`config.mk`:
```
export PLATFORM = ihp-sg13g2
export DESIGN_NAME = fht_frame_loader
export DESIGN_NICKNAME = d
export VERILOG_FILES = /design/src/rtl/fht_frame_loader.sv
export SDC_FILE = /design/constraint.sdc
export NUM_CORES = 1
export LEC_CHECK = 0
export ABC_CLOCK_PERIOD_IN_PS = 1500
export BUFFER_PORTS_ARGS = -buffer_cell sg13g2_buf_4
export CAP_MARGIN = 20
export CORE_ASPECT_RATIO = 0.7
export CORE_MARGIN = 22
export CORE_UTILIZATION = 44
export DETAILED_ROUTE_END_ITERATION = 8
export MAX_ROUTING_LAYER = Metal4
export PLACE_DENSITY = 0.69
export SYNTH_ARGS = -nofsm -noshare
export SYNTH_HDL_FRONTEND = slang
export SYNTH_SLANG_ARGS = --single-unit
```
`constraint.sdc`:
```
create_clock -name iCLK -period 1.5 [get_ports iCLK]
set_clock_uncertainty 0.05 [all_clocks]
set_input_delay 0.3 -clock iCLK [delete_from_list [all_inputs] [get_ports iCLK]]
set_output_delay 0.3 -clock iCLK [all_outputs]
set_load 0.1 [all_outputs]
```
`src/rtl/fht_frame_loader.sv`:
```
// Fills one frame of signed ADC samples into BANKS RAM banks (bank index bit-reversed)
// and hands the frame to an FHT core through a start pulse and a ready handshake.
module fht_frame_loader #(
  parameter int D_BIT = 16,
  parameter int A_BIT = 8,
  parameter int BANKS = 4,
  parameter int GAP   = 2
) (
  input  logic               iCLK,
  input  logic               iRESET,
  input  logic               iMODE,
  input  logic               iARM,
  input  logic               iVALID,
  input  logic [D_BIT-2:0]   iDATA,
  input  logic               iFHT_RDY,
  input  logic               iCLR_OVF,
  output logic               oREADY,
  output logic [D_BIT-1:0]   oDATA,
  output logic [A_BIT-1:0]   oADDR_WR,
  output logic [BANKS-1:0]   oWE,
  output logic               oSTART,
  output logic               oBUSY,
  output logic               oOVF,
  output logic [7:0]         oFRAME_CNT
);

  localparam int B_BIT = $clog2(BANKS);
  localparam int N_BIT = A_BIT + B_BIT;
  localparam logic [N_BIT-1:0] N_LAST   = {N_BIT{1'b1}};
  localparam logic [3:0]       GAP_LAST = (GAP > 0) ? 4'(GAP - 1) : 4'd0;

  typedef enum logic [2:0] {
    S_IDLE    = 3'd0,
    S_FILL    = 3'd1,
    S_SETTLE  = 3'd2,
    S_START   = 3'd3,
    S_WAIT_LO = 3'd4,
    S_WAIT_HI = 3'd5
  } state_t;

  state_t             state_q, state_d;
  logic [N_BIT-1:0]   n_q, n_d;
  logic [3:0]         gap_q, gap_d;
  logic [D_BIT-1:0]   data_q, data_d;
  logic [A_BIT-1:0]   addr_q, addr_d;
  logic [BANKS-1:0]   we_q, we_d;
  logic               start_q, start_d;
  logic               ovf_q, ovf_d;
  logic               ovf_set;
  logic [7:0]         cnt_q, cnt_d;

  function automatic logic [B_BIT-1:0] bit_rev(input logic [B_BIT-1:0] v);
    logic [B_BIT-1:0] r;
    for (int i = 0; i < B_BIT; i++) begin
      r[i] = v[B_BIT-1-i];
    end
    return r;
  endfunction

  function automatic logic [BANKS-1:0] bank_sel(input logic [B_BIT-1:0] b);
    logic [BANKS-1:0] one;
    one = {{(BANKS-1){1'b0}}, 1'b1};
    return one << b;
  endfunction

  assign oREADY     = (state_q == S_FILL);
  assign oBUSY      = (state_q != S_IDLE);
  assign oDATA      = data_q;
  assign oADDR_WR   = addr_q;
  assign oWE        = we_q;
  assign oSTART     = start_q;
  assign oOVF       = ovf_q;
  assign oFRAME_CNT = cnt_q;

  always_comb begin
    state_d = state_q;
    n_d     = n_q;
    gap_d   = gap_q;
    data_d  = data_q;
    addr_d  = addr_q;
    we_d    = '0;
    cnt_d   = cnt_q;
    start_d = (state_q == S_START);
    // Samples lost while continuous streaming cannot be accepted; set beats clear.
    ovf_set = iVALID && !oREADY && iMODE && (state_q != S_IDLE);
    if (ovf_set) begin
      ovf_d = 1'b1;
    end else if (iCLR_OVF) begin
      ovf_d = 1'b0;
    end else begin
      ovf_d = ovf_q;
    end

    case (state_q)
      S_IDLE: begin
        if (iARM || iMODE) begin
          state_d = S_FILL;
          n_d     = '0;
        end else begin
          state_d = S_IDLE;
        end
      end
      S_FILL: begin
        if (iVALID) begin
          data_d = {iDATA[D_BIT-2], iDATA};
          addr_d = n_q[A_BIT-1:0];
          we_d   = bank_sel(bit_rev(n_q[N_BIT-1:A_BIT]));
          n_d    = n_q + N_BIT'(1);
          if (n_q == N_LAST) begin
            state_d = (GAP == 0) ? S_START : S_SETTLE;
            gap_d   = 4'd0;
          end else begin
            state_d = S_FILL;
          end
        end else begin
          state_d = S_FILL;
        end
      end
      S_SETTLE: begin
        if (gap_q == GAP_LAST) begin
          state_d = S_START;
        end else begin
          gap_d = gap_q + 4'd1;
        end
      end
      S_START: begin
        state_d = S_WAIT_LO;
      end
      // RDY must be seen low first so a level left over from the last frame is ignored.
      S_WAIT_LO: begin
        if (!iFHT_RDY) begin
          state_d = S_WAIT_HI;
        end else begin
          state_d = S_WAIT_LO;
        end
      end
      S_WAIT_HI: begin
        if (iFHT_RDY) begin
          cnt_d   = cnt_q + 8'd1;
          n_d     = '0;
          state_d = iMODE ? S_FILL : S_IDLE;
        end else begin
          state_d = S_WAIT_HI;
        end
      end
      default: begin
        state_d = S_IDLE;
      end
    endcase
  end

  always_ff @(posedge iCLK) begin
    if (iRESET) begin
      state_q <= S_IDLE;
      n_q     <= '0;
      gap_q   <= 4'd0;
      data_q  <= '0;
      addr_q  <= '0;
      we_q    <= '0;
      start_q <= 1'b0;
      ovf_q   <= 1'b0;
      cnt_q   <= 8'd0;
    end else begin
      state_q <= state_d;
      n_q     <= n_d;
      gap_q   <= gap_d;
      data_q  <= data_d;
      addr_q  <= addr_d;
      we_q    <= we_d;
      start_q <= start_d;
      ovf_q   <= ovf_d;
      cnt_q   <= cnt_d;
    end
  end

endmodule

```
# --- Word-level counts from Yosys, hierarchy flattened ---
# Index checks and enable logic that the tools add are counted.
totals:
  reg_bits: 54
  latch_bits: 0
  mem_bits_rw: 0
  mem_bits_ro: 0
  in_bits: 22
  output_inout_bits: 40
  elab_cells: 61
  mem_count: 0
classes:
  add_sub_neg: 3
  mul: 0
  div_mod_pow: 0
  order_cmp: 0
  eq_ne: 13
  shifts: 1
  n_mux: 18
  n_bitwise: 2
  n_reduce_logical: 15
op_table:
  columns: ["operator", "n"]
  rows:
  - ["$mux 10", 3]
  - ["$pmux 10 s3", 1]
  - ["$pmux 3 s6", 1]
  - ["$mux 4", 3]
  - ["$add 10x1->10 const B", 1]
  - ["$eq 10x10->1 const B", 1]
  - ["$ne 2x2->1 const B", 5]
  - ["$mux 3", 3]
  - ["$add 8x1->8 const B", 1]
  - ["$pmux 4 s2", 1]
  - ["$reduce_and 4->1", 2]
  - ["$eq 3x2->1 const B", 2]
  - ["$eq 3x3->1 const B", 2]
  - ["$reduce_bool 3->1", 2]
  - ["$mux 1", 5]
  - ["$add 4x1->4 const B", 1]
  - ["$eq 4x1->1 const B", 1]
  - ["$reduce_and 2->1", 2]
  - ["$reduce_bool 2->1", 2]
  - ["$shl 1x2->4 const A", 1]
  - ["$eq 3x1->1 const B", 1]
  - ["$logic_and 1x1->1", 3]
  - ["$logic_not 3->1", 1]
  - ["$reduce_or 3->1", 1]
  - ["5 further kinds", 6]

# --- Logic depth before layout (Yosys ltp) ---
# Gate-level depths: netlist of the first run.
logic_depth:
  ltp_word: 6
  depth_mapped: 7
  depth_no_buf: 6

# --- Least setup slack after synthesis of the first run ---
# No wires, ideal clock.
synth_path:
  path_kind: "reg2reg"
  startpoint: "register cnt_q[1] (netlist: oFRAME_CNT[1])"
  endpoint: "register cnt_q[7] (netlist: oFRAME_CNT[7])"
  setup_ps: 124
  arrival_time_ps: 1169
  required_time_ps: 1326
  setup_slack_ps: 157
  path_stages_with_launch: 6
  path_buffers: 0
  period_less_slack_ps: 1343
  path_cell_list: "dfrbpq_1 > nand4_1 > nor3_2 > nand4_1 > xor2_1 > nor2_1"
synth_via:
  elab_chain_cells: 1
synth_lines:
  columns: ["element", "line", "text"]
  rows:
  - ["from (decl)", "50", "logic [7:0] cnt_q, cnt_d;"]
  - ["from (signal assigned)", "172", "cnt_q <= cnt_d;"]
  - ["$add 8x1->8", "139", "cnt_d = cnt_q + 8'd1;"]
# Every way passes these cells.
# A chain may end at the register's enable or synchronous reset.

# --- Worst setup path in the final report of the first run ---
layout_path:
  startpoint: "register state_q[0]"
  endpoint: "output oREADY"
layout_via:
  elab_chain_cells: 1
layout_lines:
  columns: ["element", "line", "text"]
  rows:
  - ["from (decl)", "41", "state_t state_q, state_d;"]
  - ["from (signal assigned)", "164", "state_q <= state_d;"]
  - ["$eq 3x1->1", "66", "assign oREADY = (state_q == S_FILL);"]
  - ["to (decl)", "17", "output logic oREADY,"]
# Every way passes these cells.

==> qor.csv, run 1 <==
stage,metric,value,unit
status,status,completed,
cts,clock latency on the worst-skew pair,0.23,ns
synthesis,Synth Area per Inst,16.5,um2
critical_path,CP arrival,1.05,ns
timing,final hold violation count,0,
cts,clk buf depth,2,
floorplanning,Die X-Extent,168,um
synthesis,Mapped Area,4720,um2
job,max-cap violations,0,
cells_and_area,Synth-to-Final Area Change,29.8,%
cts,hold buffers post-CTS,0,
cts,# Post-CTS Setup Buffers,0,
floorplanning,number of I/O pins,62,
power_and_ir_drop,internal power,0.00228,W
timing,measured slew at the worst slew-check pin,0.328,ns
cts,post-CTS sizing,0,
cells_and_area,post-layout util,0.597,
detailed_routing,1st-iter DRT viols,86,
cts,CTS buffer count,9,
timing,"Slew Viols, Final",0,
placed_design,port bufs,61,
cts,"Reg clk slew, reported paths",0.05,ns
timing,fin crit period,1.40,ns
critical_path,Worst path slowest cell,dfrbpq_1,
timing,Peak Freq,0.715,GHz
synthesis,top-count cell post-synth,nand2_1,
power_and_ir_drop,Clock Power Share,0.188,
placed_design,Post-DP Area,5980,um2
placed_design,gp weighted congestion,0.632,
power_and_ir_drop,PwrDens,452,nW/um2
cts,clock tree sinks,54,
timing,setup violators final,0,
synthesis,"top cells by count, synth","nand2_1, dfrbpq_1, a21oi_1",
grt,global route total overflow,0,
critical_path,Worst path max stage delay,0.22,ns
synthesis,top cell type by total area after synthesis,dfrbpq_1,
detailed_routing,via count,2159,
floorplanning,tapcell count,0,
timing,RSZ-0062 raised after global routing,no,
synthesis,Mapped Cells,286,
floorplanning,Core ar.,10300,um2
grt,antenna violations before repair,0,
synthesis,Cell variety after synth,31,
critical_path,crit-path leading delay family,buffers and inverters,
power_and_ir_drop,Tot Pwr,0.00277,W
detailed_routing,drt drc,0,
critical_path,crit-path cells,nor2b_1 > nand2_1 > inv_1 > buf_4,
power_and_ir_drop,maximum vdd drop,14.9,mV
timing,Post-Route Setup TNS,0,ns
cells_and_area,# nets final,437,
timing,Final Cycle Share,0.933,
cells_and_area,share of layout cells above drive strength 1,0.198,
synthesis,Syn. warnings,1,
critical_path,critical path buffer and inverter count,2,
detailed_routing,routed wire length,9.02,mm
power_and_ir_drop,P_leak,287,nW
grt,number of global-route vias before repair,2315,
synthesis,prevailing post-synth register cell,dfrbpq_1,
detailed_routing,DR vias/cell,5.20,
grt,GRT Overall Usage,0.0797,
hold_path,Hold Path Class,in2reg,
floorplanning,Initial Util,0.460,
power_and_ir_drop,combinational power share,0.096,
detailed_routing,drt pass-1 iters,4,
power_and_ir_drop,Seq pwr share,0.716,
critical_path,CP max FO,4,
detailed_routing,Metal4 wire length,108,um
placed_design,DP HPWL,7.44,mm
critical_path,reg2reg setup slack,0.15,ns
critical_path,Startpoint Class,flop,
synthesis,post-synth top area share,0.561,
detailed_routing,drt wl/cell,21.7,um
grt,first-pass GRT wire length,14.5,mm
power_and_ir_drop,Psw,0.000489,W
synthesis,sequential share of the synthesized area,0.561,
timing,max-fanout violation count,0,
grt,largest net degree at the start of global routing,9,
cts,CTS tree,built,
synthesis,"FF+latch count, synth",54,
critical_path,worst path required time,1.15,ns
cells_and_area,diodes inserted,0,
floorplanning,die area,21900,um2
power_and_ir_drop,Sw Share,0.177,
detailed_routing,Metal3 routed WL,3.92,mm
cts,Root Buffer,buf_4,
detailed_routing,DRT Metal2 WL,5.00,mm
cts,CTS HTree Levels,3,
floorplanning,site row count,22,
critical_path,crit end category,output port,
floorplanning,Die Height,131,um
detailed_routing,Detail Route Antenna Nets,0,
critical_path,Crit Path Class,reg2out,
synthesis,top area cells in the synthesized netlist,"dfrbpq_1, nand2_1, a21oi_1, nor2_1, o21ai_1",
timing,slew margin rel.,0.869,
cells_and_area,"Design Area, Final",6120,um2
==> through the flow <==
stage	setup WS (ns)	hold slack [ns]	instances
4_1_cts	0.0904	0.170	415
2_1_floorplan	0.157	0.233	339
3_3_place_gp	0.185	0.240	404
6_report	0.101	0.181	415
5_1_grt	0.00381	0.154	415
3_5_place_dp	0.134	0.246	404
==> worst paths after layout <==
kind                    from        to  cells after the start
setup reg to reg  state_q[1]  oDATA[7]                      5
setup / recovery  state_q[0]    oREADY                      4
hold reg to reg     oDATA[3]  oDATA[3]                      2
hold / removal      iDATA[9]  oDATA[9]                      3
==> worst register-to-register path, stage by stage (launching register included) <==
cell	delay, ns
dfrbpq_1	0.24
nand2b_2	0.20
nor2_1	0.30
buf_1	0.25
nand2_1	0.09
a21oi_1	0.09
==> layer usage <==
layer / share of wire / track usage
Metal2: 0.55 / 0.143
Metal3: 0.43 / 0.0927
Metal4: 0.012 / 0
Metal5: 0 / -
==> cells by family after synthesis <==
kind of cell / count (synthesis) / share of synthesized area
simple gates: 147 / 0.267
compound gates: 57 / 0.113
flops: 54 / 0.561
buf+inv: 20 / 0.0354
xor+xnor: 7 / 0.0215
other cells: 1 / 0.00154
==> state kept, by name, indices dropped and copies added, names as in the netlist <==
register and flops:
oSTART 1, state_q 3, oDATA 15, oFRAME_CNT 8
gap_q 4, oADDR_WR 8, oOVF 1, n_q 10
oWE 4
==> area by class of cell <==
type / count / area [um2]
Fill cell: 573 / 4140
Clock buffer: 9 / 131
Inverter: 7 / 38.1
Clock inverter: 2 / 10.9
Tie cell: 54 / 392
Multi-Input combinational cell: 211 / 1900
Sequential cell: 54 / 2650
Timing Repair Buffer: 78 / 1010
==> cell usage in the layout (no fill, tap or decap), types with 4 or more instances in the layout <==
master	count
nor2_1	26
inv_1	9
buf_4	70
nor3_1	13
a21oi_1	37
nor3_2	4
a21o_1	4
tiehi	54
nand2b_1	5
xor2_1	5
nand2_1	60
o21ai_1	14
nor2b_1	9
buf_1	17
nand3_1	9
nand4_1	7
dfrbpq_1	54
==> power by group through the flow <==
| stage | logic, W | clock network [W] | registers, W |
|---|---|---|---|
| after CTS | 0.000267 | 0.000542 | 0.00198 |
| after detailed placement | 0.000266 | 0 | 0.00201 |
| final | 0.000266 | 0.000521 | 0.00198 |
| after global routing | 0.000286 | 0.000594 | 0.00198 |
| after floorplan | 0.000113 | 0 | 0.00207 |
| after global placement | 0.000266 | 0 | 0.00201 |
No activity file was read; power rests on OpenSTA's default activity.
==> run 2, diff against run 1 <==
ABC_CLOCK_PERIOD_IN_PS = 1680   (was 1500)
REMOVE_ABC_BUFFERS = 1   (was not set)
clock period = 1.68 ns   (was 1.5 ns; I/O delays follow)
==> qor.csv, run 2 (synthesized netlist as in run 1, its figures left out) <==
stage,metric,value,unit,change
cells_and_area,Fillers,566,,-1.2%
floorplanning,Initial Util,0.460,,unchanged
placed_design,Post-DP Area,5970,um2,-0.24%
critical_path,CP arrival,1.11,ns,+0.06 ns
placed_design,gp weighted congestion,0.619,,-2.0%
floorplanning,site row count,22,,unchanged
grt,first-pass GRT wire length,14.3,mm,-1.8%
floorplanning,number of I/O pins,62,,unchanged
floorplanning,tapcell count,0,,unchanged
placed_design,DP HPWL,7.03,mm,-5.4%
cts,clock tree sinks,54,,unchanged
cts,clock latency on the worst-skew pair,0.24,ns,about the same
timing,Post-Route Setup TNS,0,ns,unchanged
timing,Final Cycle Share,0.893,,
timing,final hold violation count,0,,unchanged
detailed_routing,routed wire length,8.78,mm,-2.7%
cts,# Post-CTS Setup Buffers,0,,unchanged
critical_path,Crit Path Class,reg2out,,
timing,setup violators final,0,,unchanged
critical_path,crit end category,output port,,
power_and_ir_drop,maximum vdd drop,15.3,mV,+2.5%
cells_and_area,post-layout util,0.595,,-0.00141
timing,"Slew Viols, Final",0,,unchanged
cells_and_area,final std cells w/o fill,413,,-0.48%
cells_and_area,share of layout cells above drive strength 1,0.199,,+0.000957
timing,fin crit period,1.50,ns,
floorplanning,Core ar.,10300,um2,unchanged
cells_and_area,# nets final,435,,-0.46%
grt,GRT Overall Usage,0.0792,,-0.000497
detailed_routing,Metal4 wire length,89,um,-18%
detailed_routing,DR vias/cell,5.31,,+2.1%
floorplanning,Die X-Extent,168,um,unchanged
grt,number of global-route vias before repair,2319,,+0.17%
cts,CTS HTree Levels,3,,unchanged
critical_path,worst path required time,1.29,ns,+0.14 ns
critical_path,FF-to-FF path depth,5,,unchanged
critical_path,Startpoint Class,flop,,
critical_path,critical path buffer and inverter count,2,,unchanged
cts,clk buf depth,2,,unchanged
grt,antenna violations before repair,0,,unchanged
cells_and_area,Synth-to-Final Area Change,29.5,%,
cells_and_area,"commonest non-fill, non-tap cell in the layout",buf_4,,
detailed_routing,via count,2193,,+1.6%
timing,final hold slack,0.209,ns,+0.0271 ns
power_and_ir_drop,PwrDens,404,nW/um2,-11%
hold_path,Hold Path Cell Cnt,2,,-1
grt,largest net degree at the start of global routing,9,,unchanged
placed_design,port bufs,61,,unchanged
timing,Peak Freq,0.667,GHz,
cts,hold buffers post-CTS,0,,unchanged
cells_and_area,diodes inserted,0,,unchanged
detailed_routing,Metal3 routed WL,3.98,mm,+1.6%
cells_and_area,"Design Area, Final",6110,um2,-0.24%
timing,RSZ-0062 raised after global routing,no,,
critical_path,Worst path max stage delay,0.27,ns,+0.05 ns
grt,global route total overflow,0,,unchanged
cts,post-CTS sizing,0,,unchanged
cells_and_area,max reg flops,15,,unchanged
critical_path,crit-path cells,nor2b_1 > nand2_1 > inv_1 > buf_4,,
detailed_routing,drt pass-1 iters,4,,unchanged
cts,"Reg clk slew, reported paths",0.05,ns,about the same
critical_path,number of stages on the worst setup path,4,,unchanged
floorplanning,Die Height,131,um,unchanged
detailed_routing,drt drc,0,,unchanged
floorplanning,die area,21900,um2,unchanged
detailed_routing,drt wl/cell,21.3,um,-2.2%
power_and_ir_drop,P_leak,288,nW,+0.48%
job,max-cap violations,0,,unchanged
critical_path,CP max FO,7,,+3
critical_path,crit-path leading delay family,simple AND/OR/NAND/NOR gates,,
cells_and_area,"commonest cells after routing, fill and taps aside","buf_4, nand2_1, dfrbpq_1, tiehi, a21oi_1",,
detailed_routing,Detail Route Antenna Nets,0,,unchanged
critical_path,Worst path slowest cell,dfrbpq_1,,
status,status,completed,,
cts,Root Buffer,buf_4,,
cts,CTS tree,built,,
cts,CTS buffer count,9,,unchanged
timing,slew margin rel.,0.875,,+0.00561
detailed_routing,DRT Metal2 WL,4.71,mm,-5.8%
detailed_routing,1st-iter DRT viols,100,,+16%
hold_path,Hold Path Class,in2reg,,
timing,max-fanout violation count,0,,unchanged
timing,measured slew at the worst slew-check pin,0.314,ns,-0.0141 ns
placed_design,placed cell count,402,,-0.50%
run 2: changes by cell type in the layout (fill, tap and decap cells not counted):
cell and change:
buf_1 -2
run 2: layout make-up:
class / instances / area (um2) / area share
Clock buffer: 9 / 131 / 0.0214
Clock inverter: 2 / 10.9 / 0.00178
Inverter: 7 / 38.1 / 0.00624
Multi-Input combinational cell: 211 / 1900 / 0.310
Sequential cell: 54 / 2650 / 0.433
Tie cell: 54 / 392 / 0.0642
Timing Repair Buffer: 76 / 994 / 0.163
run 2: report_power, final:
group,switching (W),internal [W]
sequential,0.0000104,0.00176
combinational,0.000163,0.0000724
clock,0.000264,0.000201
run 2: path summary, 6_finish.rpt:
kind | start | to | slack, ns
min reg2reg | oDATA[13] | oDATA[13] | 0.25
min | iRESET | oDATA[13] | 0.21
max reg2reg | state_q[1] | oDATA[14] | 0.37
max | state_q[0] | oREADY | 0.18
run 2: metal layers:
metal,up-vias,track usage,part of all wire
Metal5,-,-,0
Metal4,0,0,0.010
Metal3,31,0.0954,0.45
Metal2,954,0.137,0.54
Metal1,1208,-,-
run 2: metrics by stage:
| stage | power, W | setup slack, ns |
|---|---|---|
| finish | 0.00247 | 0.180 |
| global route | 0.00256 | 0.0850 |
| CTS | 0.00249 | 0.160 |
| detailed placement | 0.00203 | 0.339 |
| global placement | 0.00203 | 0.374 |
| floorplan | 0.00193 | 0.337 |
run 2: worst register-to-register path: cells and delay by family, from the launching register on:
kind	cells	stage delay [ns]
AO/OA/AOI/OAI	1	0.07
buffers and inverters	1	0.24
flip-flops	1	0.25
AND/OR/NAND/NOR	3	0.58
==> run 3, diff against run 2 <==
CORE_UTILIZATION = 55   (was 44)
PLACE_DENSITY = 0.83   (was 0.69)
==> qor.csv, run 3 (synthesized netlist as in run 1, its figures left out) <==
stage,metric,value,unit,change
grt,GRT Overall Usage,0.0931,,+0.0139
timing,RSZ-0062 raised after global routing,no,,
floorplanning,die area,18800,um2,-14%
power_and_ir_drop,PwrDens,403,nW/um2,-0.39%
detailed_routing,Detail Route Antenna Nets,0,,unchanged
cts,clk buf depth,2,,unchanged
status,status,completed,,
critical_path,Crit Path Class,reg2out,,
hold_path,Hold Path Cell Cnt,2,,unchanged
detailed_routing,drt pass-1 iters,4,,unchanged
cells_and_area,"commonest non-fill, non-tap cell in the layout",buf_4,,
placed_design,Post-DP Area,5980,um2,+0.24%
critical_path,worst reg2reg startpoint,n_q[4],,
grt,number of global-route vias before repair,2340,,+0.91%
cells_and_area,max reg flops,15,,unchanged
critical_path,reg2reg setup slack,0.37,ns,about the same
cells_and_area,"Design Area, Final",6120,um2,+0.24%
cts,CTS buffer count,9,,unchanged
critical_path,crit end category,output port,,
detailed_routing,via count,2164,,-1.3%
cells_and_area,diodes inserted,0,,unchanged
power_and_ir_drop,P_leak,170,nW,-41%
cts,"Reg clk slew, reported paths",0.05,ns,about the same
cts,# Post-CTS Setup Buffers,0,,unchanged
detailed_routing,1st-iter DRT viols,106,,+6.0%
critical_path,CP max FO,8,,+1
cells_and_area,post-layout util,0.733,,+0.138
critical_path,CP startpoint,state_q[0],,
detailed_routing,DR vias/cell,5.21,,-1.8%
grt,antenna violations before repair,0,,unchanged
critical_path,Startpoint Class,flop,,
timing,final hold violation count,0,,unchanged
timing,setup violators final,0,,unchanged
timing,slew margin rel.,0.896,,+0.0212
grt,largest net degree at the start of global routing,9,,unchanged
cts,post-CTS sizing,0,,unchanged
job,max-cap violations,0,,unchanged
floorplanning,number of I/O pins,62,,unchanged
hold_path,Hold Path Sink,n_q[0],,
critical_path,reg-to-reg endpoint,gap_q[3],,
timing,max-fanout violation count,0,,unchanged
placed_design,port bufs,61,,unchanged
power_and_ir_drop,maximum vdd drop,5.16,mV,-66%
timing,Final Cycle Share,0.872,,-0.0206
timing,measured slew at the worst slew-check pin,0.261,ns,-0.0532 ns
timing,Peak Freq,0.682,GHz,+2.4%
critical_path,worst path required time,1.29,ns,about the same
grt,global route total overflow,0,,unchanged
cells_and_area,# nets final,437,,+0.46%
hold_path,Hold Path Class,in2reg,,
placed_design,DP HPWL,7.14,mm,+1.4%
detailed_routing,drt drc,0,,unchanged
timing,"Slew Viols, Final",0,,unchanged
cts,CTS tree,built,,
placed_design,gp weighted congestion,0.604,,-2.4%
detailed_routing,Metal4 wire length,104,um,+17%
placed_design,placed cell count,404,,+0.50%
cts,hold buffers post-CTS,0,,unchanged
floorplanning,site row count,20,,-9.1%
floorplanning,Core ar.,8350,um2,-19%
detailed_routing,drt wl/cell,20.9,um,-1.7%
power_and_ir_drop,Tot Pwr,0.00247,W,-0.15%
floorplanning,Die X-Extent,155,um,-7.8%
detailed_routing,Metal3 routed WL,3.65,mm,-8.4%
floorplanning,Die Height,121,um,-7.0%
grt,first-pass GRT wire length,14.2,mm,-0.55%
detailed_routing,DRT Metal2 WL,4.92,mm,+4.5%
cts,clock tree sinks,54,,unchanged
floorplanning,tapcell count,0,,unchanged
cells_and_area,share of layout cells above drive strength 1,0.198,,-0.000957
detailed_routing,routed wire length,8.67,mm,-1.2%
timing,fin crit period,1.47,ns,-0.0345 ns
critical_path,CP arrival,1.08,ns,-0.03 ns
floorplanning,Initial Util,0.565,,+0.105
cells_and_area,final std cells w/o fill,415,,+0.48%
critical_path,FF-to-FF path depth,5,,unchanged
cts,Root Buffer,buf_4,,
cells_and_area,"commonest cells after routing, fill and taps aside","buf_4, nand2_1, dfrbpq_1, tiehi, a21oi_1",,
timing,Post-Route Setup TNS,0,ns,unchanged
hold_path,min-delay src,iRESET,,
detailed_routing,Max Used Layer,Metal4,,
cts,CTS HTree Levels,3,,unchanged
cts,clock latency on the worst-skew pair,0.23,ns,about the same
cells_and_area,Synth-to-Final Area Change,29.8,%,
[run 3: cell types whose count changed in the layout (fill, tap and decap cells not counted), sizes merged]
cell / before / now
buf: 85 / 87
[run 3: critical path, cell delays in order (launching register included)]
cell      delay [ns]
dfrbpq_1        0.26
nor2b_1         0.19
nand2_1         0.13
inv_1           0.08
buf_4           0.18
[run 3: area by class of cell]
class | count | area [um2]
clock inverter | 2 | 10.9
timing repair buffer | 78 | 1010
multi-input combinational | 211 | 1900
clock buffer | 9 | 131
sequential | 54 | 2650
inverter | 7 | 38.1
tie | 54 | 392
fill | 407 | 2220
[run 3: metrics by stage]
stage / worst slack, ns / hold WS (ns)
final: 0.215 / 0.210
after global routing: 0.122 / 0.191
after CTS: 0.201 / 0.205
after detailed placement: 0.364 / 0.245
after global placement: 0.398 / 0.239
after floorplan: 0.337 / 0.226
[run 3: worst max-delay path by stage]
stage | endpoint | slack (ns)
floorplan | oFRAME_CNT[7] | 0.34
global placement | oDATA[9] | 0.40
detailed placement | oDATA[2] | 0.36
CTS | oREADY | 0.20
global route | oREADY | 0.12
finish | oREADY | 0.21
[run 3: routing by layer]
metal | vias up | global-route usage
Metal1 | 1209 | -
Metal2 | 920 | 0.174
Metal3 | 35 | 0.102
Metal4 | 0 | 0
Metal5 | - | -
[run 3: power by group]
group | internal [W] | switching, W | total [W]
registers | 0.00176 | 0.0000102 | 0.00177
logic | 0.0000730 | 0.000163 | 0.000236
clock network | 0.000201 | 0.000260 | 0.000461
